**config.mk**
```make
export PLATFORM = ihp-sg13g2
export DESIGN_NAME = bk_prefix_pipe
export DESIGN_NICKNAME = d
export VERILOG_FILES = /design/src/rtl/bk_pkg.sv /design/src/rtl/bk_gp_cell.sv /design/src/rtl/bk_prefix_pipe.sv
export SDC_FILE = /design/constraint.sdc
export NUM_CORES = 1
export LEC_CHECK = 0
export BUFFER_PORTS_ARGS = -buffer_cell sg13g2_buf_2
export CORE_MARGIN = 20
export CORE_UTILIZATION = 55
export CTS_CLUSTER_SIZE = 7
export DETAILED_ROUTE_END_ITERATION = 7
export PLACE_DENSITY = 0.89
export SKIP_CTS_REPAIR_TIMING = 1
export SYNTH_ARGS = -nofsm -noshare
export SYNTH_HDL_FRONTEND = slang
export SYNTH_SLANG_ARGS = --single-unit
```
**constraint.sdc**
```tcl
create_clock -name clk -period 2.05 [get_ports clk]
set_input_delay 0.41 -clock clk [delete_from_list [all_inputs] [get_ports clk]]
set_output_delay 0.41 -clock clk [all_outputs]
set_load 0.01 [all_outputs]
```
**src/rtl/bk_pkg.sv**
```systemverilog
`default_nettype none
// ============================================================================
// Module      : bk_pkg
// Description : Shared constants and helpers for the pipelined Brent-Kung
//               carry network (default operand width, pipeline depth and a
//               ceil-log2 used to size the prefix tree levels).
// Revision    : 1.0 - initial release
// ============================================================================
package bk_pkg;

    localparam int BK_DEFAULT_WIDTH = 16;
    localparam int BK_PIPE_STAGES   = 3;

    // Number of tree levels needed to span 'value' bits.
    function automatic int bk_clog2(input int value);
        int r;
        r = 0;
        for (int i = 0; i < 31; i++) begin
            if ((1 << i) < value) begin
                r = i + 1;
            end
        end
        return r;
    endfunction

endpackage
`default_nettype wire

```
**src/rtl/bk_gp_cell.sv**
```systemverilog
`default_nettype none
// ============================================================================
// Module      : bk_gp_cell
// Description : Brent-Kung black cell. Merges a high group (gh, ph) with the
//               adjacent low group (gl, pl) into one generate/propagate pair.
// Ports       : gh, ph - high group generate/propagate
//               gl, pl - low group generate/propagate
//               g, p   - merged group generate/propagate
// Revision    : 1.0 - initial release
// ============================================================================
module bk_gp_cell (
    input  logic gh,
    input  logic ph,
    input  logic gl,
    input  logic pl,
    output logic g,
    output logic p
);

    assign g = gh | (ph & gl);
    assign p = ph & pl;

endmodule
`default_nettype wire

```
**src/rtl/bk_prefix_pipe.sv**
```systemverilog
`default_nettype none
// ============================================================================
// Module      : bk_prefix_pipe
// Description : Three-stage valid/ready pipelined Brent-Kung carry network.
//               Takes per-bit generate/propagate from the half-adder row plus
//               carry-in and produces sum and carry-out.
//                 S1: capture, carry-in folded into bit 0 generate
//                 S2: up-sweep (log2(WIDTH) levels)
//                 S3: down-sweep (log2(WIDTH)-1 levels) and sum
// Ports       : clk, rst           - clock, synchronous active-high reset
//               in_valid/in_ready  - upstream handshake
//               in_g, in_p, in_cin - per-bit generate, propagate, carry-in
//               out_valid/out_ready- downstream handshake
//               out_sum, out_cout  - result and carry-out
//               out_ovf            - signed overflow (only with BK_OVF_EN)
// Options     : BK_OVF_EN - adds the out_ovf port and its logic
// Revision    : 1.0 - initial release
// ============================================================================
module bk_prefix_pipe
    import bk_pkg::*;
#(
    parameter int WIDTH = BK_DEFAULT_WIDTH
) (
    input  logic             clk,
    input  logic             rst,
    input  logic             in_valid,
    output logic             in_ready,
    input  logic [WIDTH-1:0] in_g,
    input  logic [WIDTH-1:0] in_p,
    input  logic             in_cin,
    output logic             out_valid,
    input  logic             out_ready,
    output logic [WIDTH-1:0] out_sum,
    output logic             out_cout
`ifdef BK_OVF_EN
    ,
    output logic             out_ovf
`endif
);

    localparam int LEVELS = bk_clog2(WIDTH);

    // ---------------------------------------------------------------- handshake
    // A stage loads when it is empty or its successor loads; the chain is
    // combinational back to in_ready (no skid buffer).
    logic w_load1, w_load2, w_load3;
    logic r1_valid, r2_valid;

    assign w_load3  = ~out_valid | out_ready;
    assign w_load2  = ~r2_valid | w_load3;
    assign w_load1  = ~r1_valid | w_load2;
    assign in_ready = w_load1;

    // ---------------------------------------------------------------- S1
    logic [WIDTH-1:0] r1_g, r1_p;
    logic             r1_cin;

    always_ff @(posedge clk) begin
        if (rst) begin
            r1_valid <= 1'b0;
            r1_g     <= '0;
            r1_p     <= '0;
            r1_cin   <= 1'b0;
        end else begin
            if (w_load1) begin
                r1_valid <= in_valid;
            end
            if (w_load1 && in_valid) begin
                // Carry-in enters the tree as part of bit 0's generate.
                r1_g   <= {in_g[WIDTH-1:1], in_g[0] | (in_p[0] & in_cin)};
                r1_p   <= in_p;
                r1_cin <= in_cin;
            end
        end
    end

    // ---------------------------------------------------------------- up-sweep
    // Level k merges each node ending on a 2^k boundary with the node 2^(k-1)
    // below it; after the last level bit WIDTH-1 holds the full prefix.
    for (genvar k = 1; k <= LEVELS; k++) begin : g_up
        logic [WIDTH-1:0] w_gi, w_pi, w_go, w_po;

        if (k == 1) begin : g_src_first
            assign w_gi = r1_g;
            assign w_pi = r1_p;
        end else begin : g_src_chain
            assign w_gi = g_up[k-1].w_go;
            assign w_pi = g_up[k-1].w_po;
        end

        for (genvar i = 0; i < WIDTH; i++) begin : g_bit
            if (((i + 1) % (1 << k)) == 0) begin : g_cell
                bk_gp_cell u_cell (
                    .gh (w_gi[i]),
                    .ph (w_pi[i]),
                    .gl (w_gi[i - (1 << (k - 1))]),
                    .pl (w_pi[i - (1 << (k - 1))]),
                    .g  (w_go[i]),
                    .p  (w_po[i])
                );
            end else begin : g_pass
                assign w_go[i] = w_gi[i];
                assign w_po[i] = w_pi[i];
            end
        end
    end

    // ---------------------------------------------------------------- S2
    logic [WIDTH-1:0] r2_grp_g, r2_grp_p, r2_bit_p;
    logic             r2_cin;

    always_ff @(posedge clk) begin
        if (rst) begin
            r2_valid <= 1'b0;
            r2_grp_g <= '0;
            r2_grp_p <= '0;
            r2_bit_p <= '0;
            r2_cin   <= 1'b0;
        end else begin
            if (w_load2) begin
                r2_valid <= r1_valid;
            end
            if (w_load2 && r1_valid) begin
                r2_grp_g <= g_up[LEVELS].w_go;
                r2_grp_p <= g_up[LEVELS].w_po;
                r2_bit_p <= r1_p;
                r2_cin   <= r1_cin;
            end
        end
    end

    // ---------------------------------------------------------------- down-sweep
    // Level d uses span 2^k with k = LEVELS-d. Each node is rewritten at most
    // once, so its group propagate is still the one left by the up-sweep.
    for (genvar d = 1; d < LEVELS; d++) begin : g_dn
        localparam int K = LEVELS - d;
        logic [WIDTH-1:0] w_gi, w_go;

        if (d == 1) begin : g_src_first
            assign w_gi = r2_grp_g;
        end else begin : g_src_chain
            assign w_gi = g_dn[d-1].w_go;
        end

        for (genvar i = 0; i < WIDTH; i++) begin : g_bit
            if ((i >= (1 << K)) && (((i + 1) % (1 << K)) == (1 << (K - 1)))) begin : g_cell
                logic w_unused_p;
                bk_gp_cell u_cell (
                    .gh (w_gi[i]),
                    .ph (r2_grp_p[i]),
                    .gl (w_gi[i - (1 << (K - 1))]),
                    .pl (r2_grp_p[i - (1 << (K - 1))]),
                    .g  (w_go[i]),
                    .p  (w_unused_p)
                );
            end else begin : g_pass
                assign w_go[i] = w_gi[i];
            end
        end
    end

    // Only the tree positions read group propagate; the rest is kept for
    // visibility of the up-sweep result.
    logic w_unused_grp_p;
    assign w_unused_grp_p = ^r2_grp_p;

    // ---------------------------------------------------------------- sum
    logic [WIDTH-1:0] w_prefix, w_carry, w_sum;
    logic             w_cout;

    assign w_prefix = g_dn[LEVELS-1].w_go;           // w_prefix[i] = G[i:0]
    assign w_carry  = {w_prefix[WIDTH-2:0], r2_cin};
    assign w_sum    = r2_bit_p ^ w_carry;
    assign w_cout   = w_prefix[WIDTH-1];

    // ---------------------------------------------------------------- S3
    always_ff @(posedge clk) begin
        if (rst) begin
            out_valid <= 1'b0;
            out_sum   <= '0;
            out_cout  <= 1'b0;
`ifdef BK_OVF_EN
            out_ovf   <= 1'b0;
`endif
        end else begin
            if (w_load3) begin
                out_valid <= r2_valid;
            end
            if (w_load3 && r2_valid) begin
                out_sum  <= w_sum;
                out_cout <= w_cout;
`ifdef BK_OVF_EN
                out_ovf  <= w_carry[WIDTH-1] ^ w_cout;
`endif
            end
        end
    end

endmodule
`default_nettype wire

```
# Word level (Yosys, flattened, before mapping)
# Index checks and enable logic that the tools add are counted.
# Widths: inputs -> output; s select.
# totals
regBits	101
elab_cells	90
in_bits	37
# op_classes
n_reduce_logical	3
bitwise	75
# ops
operator	count
$and 1x1->1	41
$or 1x1->1	30
$xor 16x16->16	1
$logic_and 1x1->1	3
$not 1->1	3

# Depth between registers and ports, before layout
# Gate-level depths: netlist of the first run.
# depth
ltp_word	8
mapped_depth	7

# Hierarchy
# A second synthesis of the first run with hierarchy kept.
# hier_totals
cells_unflattened	452
area_unflattened_um2	8868.8
# by_module_without_submodules
module	instances	area_each_um2	cells_per_inst
bk_prefix_pipe	1	8302.7	400
bk_gp_cell	26	21.8	2

# Worst setup path before layout of the first run
# OpenSTA, ideal clock, no wires.
# synth_path
kind	input to register
start	input out_ready
end	register r1_p[10] (netlist: g_up[1].w_pi[10])
slack_ns	0.870
cell_stages	7
t_required_ns	1.918
t_arrival_ns	1.047
path_buffers	2
cell_sequence	nor2b_2 -> nand3_1 -> and2_1 -> buf_8 -> buf_16 -> nand2_2 -> a21oi_2
# synth_between
elab_chain_cells	4
# synth_lines
element	line_no	rtl
start, declared	bk_prefix_pipe.sv:32	input logic out_ready,
$or 1x1->1	bk_prefix_pipe.sv:49	assign w_load3 = ~out_valid | out_ready;
$or 1x1->1	bk_prefix_pipe.sv:50	assign w_load2 = ~r2_valid | w_load3;
$or 1x1->1	bk_prefix_pipe.sv:51	assign w_load1 = ~r1_valid | w_load2;
via in_ready	bk_prefix_pipe.sv:27	output logic in_ready,
$logic_and 1x1->1	bk_prefix_pipe.sv:68	if (w_load1 && in_valid) begin
end signal, assigned	bk_prefix_pipe.sv:71	r1_p <= in_p;
end, declared	bk_prefix_pipe.sv:55	logic [WIDTH-1:0] r1_g, r1_p;
# The timed path passes the listed nets, and every way through them passes these cells.
# A chain may end at the register's enable or synchronous reset.

# Final worst setup path of the first run
# layout_path
start	register out_valid
end	output in_ready
# layout_between
elab_chain_cells	4
# layout_lines
element	line_no	rtl
start, declared	bk_prefix_pipe.sv:31	output logic out_valid,
start signal, assigned	bk_prefix_pipe.sv:187	out_valid <= r2_valid;
$not 1->1	bk_prefix_pipe.sv:49	
$or 1x1->1	bk_prefix_pipe.sv:49	
$or 1x1->1	bk_prefix_pipe.sv:50	
$or 1x1->1	bk_prefix_pipe.sv:51	
end, declared	bk_prefix_pipe.sv:27	
# Every way passes these cells.

==> impl_metrics.json, run 1 <==
{
  "metal3_length_microns": 5650,
  "yosys.area.top_type_share_pct": 55.6,
  "detail_route.wl_per_cell_microns": 20.9,
  "seq_area_sq_um": 4410,
  "initialDrtViolationCount": 132,
  "wirelength_metal2_microns": 6840,
  "clkTransAtPathRegs_ns": 0.04,
  "avgViaCountPerCell": 5.40,
  "io_buffers": 55,
  "synth.avg_cell_area_sq_um": 17.5,
  "cts_buffers": 17,
  "p_seq_share_pct": 66.9,
  "grt_start_max_net_pins": 17,
  "final.fill_count": 677,
  "num_vias": 3416,
  "chipWidth_microns": 160,
  "cts.sinks": 90,
  "rsz0062_at_grt": "false",
  "synth.distinct_cells": 30,
  "p_leak_uw": 0.337,
  "path_max_fanout": 4,
  "dr.pass1.iters": 4,
  "rows": 31,
  "cts_tree": "built",
  "setup_violations": 0,
  "cp_data_required_time_ns": 1.64,
  "multi_input_area_sq_um": 3090,
  "worstSetupPathType": "reg2out",
  "intPower_uw": 3110,
  "status": "finished with violations",
  "clockBufferDepth": 2,
  "yosysMostFrequentCell": "nand2_1",
  "grt_pass1_vias": 3531,
  "netlist_top_cells_area": "dfrbpq_1, nand2_1, a21oi_1",
  "combPwrFrac_pct": 5.4,
  "synth_cells": 454,
  "antenna_left": 0,
  "fmax_mhz": 701,
  "final_nets": 666,
  "setup_tns_ns": 0,
  "place_area_sq_um": 8970,
  "ys_ff_latch": 90,
  "synth_commonest_cells": "nand2_1, dfrbpq_1, a21oi_1",
  "wl_microns": 13200,
  "placeableCoreArea_sq_um": 14000,
  "track_usage_pct": 7.24,
  "diodes": 0,
  "worstPathArrival_ns": 1.02,
  "worstSetupEndpointType": "primary output",
  "grt_pass1_wl_microns": 21500,
  "cap_violations": 0,
  "ioPinCount": 56,
  "min_period_over_period_pct": 69.6,
  "clk_latency_ns": 0.34,
  "synthFlopType": "dfrbpq_1",
  "synth-seq-area-share_pct": 55.6,
  "slew_viol_final": 0,
  "area_growth_pct": 18.5,
  "drive_gt1_share_pct": 21.5,
  "tightestPinTransition_ns": 0.256,
  "yosysTopAreaCell": "dfrbpq_1",
  "p_per_area_nw_per_um2": 393,
  "violations": "max-fanout violations",
  "finalWeightedCongestion": 0.508,
  "synth_area_sq_um": 7930,
  "peakVddDrop_mv": 5.82,
  "antenna_found_initial": 0,
  "start_kind": "flip-flop",
  "wl_metal4_microns": 726,
  "final_area_sq_um": 9400,
  "drcViolationCount": 0,
  "fp.dieH_microns": 160,
  "start_util_pct": 56.6,
  "finalHoldViolations": 0,
  "place_hpwl_microns": 10600,
  "max-slew-margin-rel_pct": 89.8,
  "p_sw_uw": 583,
  "die_area_sq_um": 25600,
  "swShare_pct": 15.8,
  "finClkSkew_ns": 0.00428,
  "fanout_violations": 1,
  "h-tree-depth": 4,
  "power.share.clock_pct": 27.7,
  "layout_min_cycle_time_ns": 1.43,
  "yosysWarnings": 1,
  "clock-root-buffer": "buf_4",
  "min_path_type": "in2reg",
  "tapCellCount": 0,
  "grt-ovfl-total": 0
}
metal layers:
| metal | share of wire (%) | up-vias | track usage [%] |
|---|---|---|---|
| Metal1 | - | 1829 | - |
| Metal2 | 52 | 1494 | 18.4 |
| Metal3 | 43 | 93 | 11.1 |
| Metal4 | 5.5 | 0 | 0.441 |
| Metal5 | 0 | - | 0 |
path summary, 6_finish.rpt:
kind | slack, ns | to | start | cells after the start
max | 0.62 | in_ready | out_valid$_SDFFE_PP0P_ | 3
min reg2reg | 0.29 | out_sum[14]$_SDFFE_PP0P_ | out_sum[14]$_SDFFE_PP0P_ | 2
min | 0.24 | g_up[1].w_pi[2]$_SDFFE_PP0P_ | in_p[2] | 3
max reg2reg | 0.75 | g_up[1].w_pi[5]$_SDFFE_PP0P_ | out_valid$_SDFFE_PP0P_ | 7
metrics by stage:
stage | hold WS, ns | worst slack, ns | std cells | util, % | total power (uW)
2_1_floorplan | 0.271 | 0.870 | 543 | - | 2640
3_3_place_gp | 0.283 | 0.598 | 610 | 64.1 | 2680
3_5_place_dp | 0.289 | 0.531 | 610 | 64.1 | 2690
4_1_cts | 0.226 | 0.624 | 633 | 67.1 | 3710
5_1_grt | 0.215 | 0.524 | 633 | 67.1 | 3800
6_report | 0.239 | 0.623 | 633 | 67.1 | 3700
cell families (layout without fill, tap and decap cells):
logic type / Yosys count / count (layout) / share of synthesized area [%]
xor+xnor: 14 / 14 / 2.56
flops: 90 / 90 / 55.6
simple gates: 203 / 203 / 21.0
compound gates: 111 / 111 / 15.1
mux: 1 / 1 / 0.229
buf+inv: 34 / 124 / 5.35
other cells: 1 / 90 / 0.0915
cell usage in the layout (no fill, tap or decap), types with 4 or more instances in the layout:
cell      Yosys  routed
o21ai_1       5       5
buf_1        14      39
and2_1        6       6
nor2_1       33      33
a21o_1        6       6
nand3_1       8       8
tiehi         1      90
nand2_1     107     107
buf_8         4      16
buf_2         6      55
inv_1         7      13
dfrbpq_1     90      90
nand2_2      31      31
a21oi_2      30      30
xnor2_1       8       8
a21oi_1      68      68
xor2_1        6       6
nand2b_1      4       4
registers in the layout, summed over array words and instances, names as in the netlist:
| name | cells |
|---|---|
| g_dn.w_gi | 16 |
| g_up.w_gi | 16 |
| g_up.w_pi | 16 |
| out_cout | 1 |
| out_sum | 16 |
| out_valid | 1 |
| r1_cin | 1 |
| r1_valid | 1 |
| r2_bit_p | 9 |
| r2_cin | 1 |
| r2_grp_p | 11 |
| r2_valid | 1 |
area by class of cell:
cell class | instances | area share [%]
Tie cell | 90 | 6.95
Timing Repair Buffer | 94 | 8.32
Multi-Input combinational cell | 329 | 32.9
Clock inverter | 6 | 0.348
Sequential cell | 90 | 46.9
Inverter | 7 | 0.405
Clock buffer | 17 | 4.17
critical path, stage by stage, from the launching register on:
cell and delay [ns]:
dfrbpq_1 0.21, nor2b_2 0.13, nand3_1 0.20, buf_2 0.14
power by group through the flow:
stage | clock, uW | sequential [uW] | combinational (uW)
after floorplan | 0 | 2490 | 151
after global placement | 0 | 2490 | 188
after detailed placement | 0 | 2500 | 194
after CTS | 1040 | 2470 | 196
after global routing | 1100 | 2480 | 223
final | 1020 | 2470 | 198
No activity file was read; power rests on OpenSTA's default activity.
==> run 2: changes to the inputs <==
--- a/config.mk
+++ b/config.mk
@@ -5,12 +5,13 @@
 export SDC_FILE = /design/constraint.sdc
 export NUM_CORES = 1
 export LEC_CHECK = 0
+export ABC_AREA = 1
 export BUFFER_PORTS_ARGS = -buffer_cell sg13g2_buf_2
 export CORE_MARGIN = 20
 export CORE_UTILIZATION = 55
 export CTS_CLUSTER_SIZE = 7
 export DETAILED_ROUTE_END_ITERATION = 7
-export PLACE_DENSITY = 0.89
+export PLACE_DENSITY = 0.9
 export SKIP_CTS_REPAIR_TIMING = 1
 export SYNTH_ARGS = -nofsm -noshare
 export SYNTH_HDL_FRONTEND = slang
==> constraint.sdc (replaced) <==
create_clock -name clk -period 1.5 [get_ports clk]
set_input_delay 0.3 -clock clk [delete_from_list [all_inputs] [get_ports clk]]
set_output_delay 0.3 -clock clk [all_outputs]
set_load 0.01 [all_outputs]
==> impl_metrics.json, run 2 <==
{
  "status": "finished with violations",
  "violations": "max-fanout violations",
  "place_hpwl_microns": 10400,
  "metal3_length_microns": 5610,
  "crit_slowest_cell": "dfrbpq_1",
  "fmax_mhz": 793,
  "initialDrtViolationCount": 159,
  "cp-startpoint": "out_valid$_SDFFE_PP0P_",
  "layout_commonest_cell": "a21oi_1",
  "synth.distinct_cells": 22,
  "hp-start": "rst",
  "slowest_delay_ns": 0.20,
  "rsz0062_at_grt": "false",
  "avgViaCountPerCell": 5.45,
  "finalWeightedCongestion": 0.522,
  "synth-seq-area-share_pct": 61.0,
  "path_max_fanout": 3,
  "fanout_violations": 1,
  "finClkSkew_ns": 0.00587,
  "layout_min_cycle_time_ns": 1.26,
  "cts.sinks": 90,
  "synth.avg_cell_area_sq_um": 17.4,
  "min_period_over_period_pct": 84.1,
  "antenna_found_initial": 0,
  "start_kind": "flip-flop",
  "io_buffers": 55,
  "cp_data_required_time_ns": 1.20,
  "clkTransAtPathRegs_ns": 0.03,
  "drcViolationCount": 0,
  "finalHoldViolations": 0,
  "grt_pass1_wl_microns": 21400,
  "placeableCoreArea_sq_um": 12500,
  "max-slew-margin-rel_pct": 91.3,
  "layout_common_cells": "a21oi_1, dfrbpq_1, tiehi",
  "setup_tns_ns": 0,
  "cap_violations": 0,
  "ys_ff_latch": 90,
  "track_usage_pct": 8.01,
  "antenna_left": 0,
  "dr.pass1.iters": 4,
  "worstPathArrival_ns": 0.96,
  "clk_latency_ns": 0.34,
  "min_path_type": "in2reg",
  "path_delay_family": "simple AND/OR/NAND/NOR gates",
  "start_util_pct": 57.7,
  "cts_tree": "built",
  "detail_route.wl_per_cell_microns": 22.1,
  "synth_cells": 415,
  "wl_microns": 13300,
  "fp.dieH_microns": 155,
  "synthFlopType": "dfrbpq_1",
  "clockBufferDepth": 2,
  "tapCellCount": 0,
  "h-tree-depth": 4,
  "worstSetupPathType": "reg2out",
  "yosysTopAreaCell": "dfrbpq_1",
  "wirelength_metal2_microns": 7230,
  "synth_area_sq_um": 7230,
  "grt_start_max_net_pins": 17,
  "rows": 29,
  "synth_commonest_cells": "a21oi_1, dfrbpq_1, o21ai_1",
  "die_area_sq_um": 23900,
  "power_uw": 5200,
  "diodes": 0,
  "path_cells": "nand3_1, nand2b_2, buf_2",
  "chipWidth_microns": 155,
  "num_vias": 3281,
  "slew_viol_final": 0,
  "cp.buffers_inverters": 1,
  "setup_violations": 0,
  "netlist_top_cells_area": "dfrbpq_1, a21oi_1, o21ai_1",
  "wl_metal4_microns": 460,
  "area_growth_pct": 23.4,
  "grt_pass1_vias": 3301,
  "ioPinCount": 56,
  "final_nets": 635,
  "peakVddDrop_mv": 6.40,
  "yosysWarnings": 1,
  "p_per_area_nw_per_um2": 583,
  "yosys.area.top_type_share_pct": 61.0,
  "yosysMostFrequentCell": "a21oi_1",
  "timing.rr.start": "out_valid$_SDFFE_PP0P_",
  "worstSetupEndpointType": "primary output",
  "drive_gt1_share_pct": 13.5,
  "p_leak_uw": 0.277,
  "tightestPinTransition_ns": 0.219,
  "cts_buffers": 17,
  "grt-ovfl-total": 0,
  "clock-root-buffer": "buf_4"
}
==> run 2: power breakdown <==
part | internal (uW) | switching, uW
combinational | 129 | 218
clock | 817 | 573
sequential | 3410 | 54.3
total | 4360 | 845
==> run 2: through the flow <==
step	setup WS (ns)	std cells	hold WS [ns]	utilization, %	area, sq um
after global routing	0.136	602	0.0809	71.3	8920
after global placement	0.229	579	0.276	67.9	8500
after detailed placement	0.175	579	0.282	67.9	8500
final	0.239	602	0.0952	71.3	8920
after floorplan	0.485	504	0.265	-	7870
after CTS	0.214	602	0.0813	71.3	8920
==> run 2: kinds of logic (layout without fill, tap and decap cells) <==
logic type	after synthesis	after routing	share of synthesized area (%)
buf+inv	81	179	7.61
simple gates	37	37	3.99
other cells	1	90	0.100
xor+xnor	16	16	3.21
compound gates	190	190	24.1
flops	90	90	61.0
==> run 2: metal layers <==
layer	share of wire, %	global-route usage, %	vias to the layer above
Metal5	0	0	-
Metal2	54	21.2	1436
Metal1	-	-	1749
Metal3	42	11.9	96
Metal4	3.5	0.116	0
==> run 2: final cells by class <==
class                      count  area (sq um)
clock buffer                  17           392
sequential                    90          4410
timing repair buffer         101           871
clock inverter                 6          32.7
multi-input combinational    243          2260
inverter                      55           303
fill                         565          3600
tie                           90           653
==> run 2: final timing paths <==
kind | depth (start not counted) | end | slack, ns
worst min register to register | 2 | g_dn[1].w_gi[9]$_SDFFE_PP0P_ | 0.30
worst min-delay path | 2 | g_up[1].w_gi[0]$_SDFFE_PP0P_ | 0.1
worst max register to register | 7 | g_up[1].w_pi[7]$_SDFFE_PP0P_ | 0.33
worst max-delay path | 3 | in_ready | 0.24
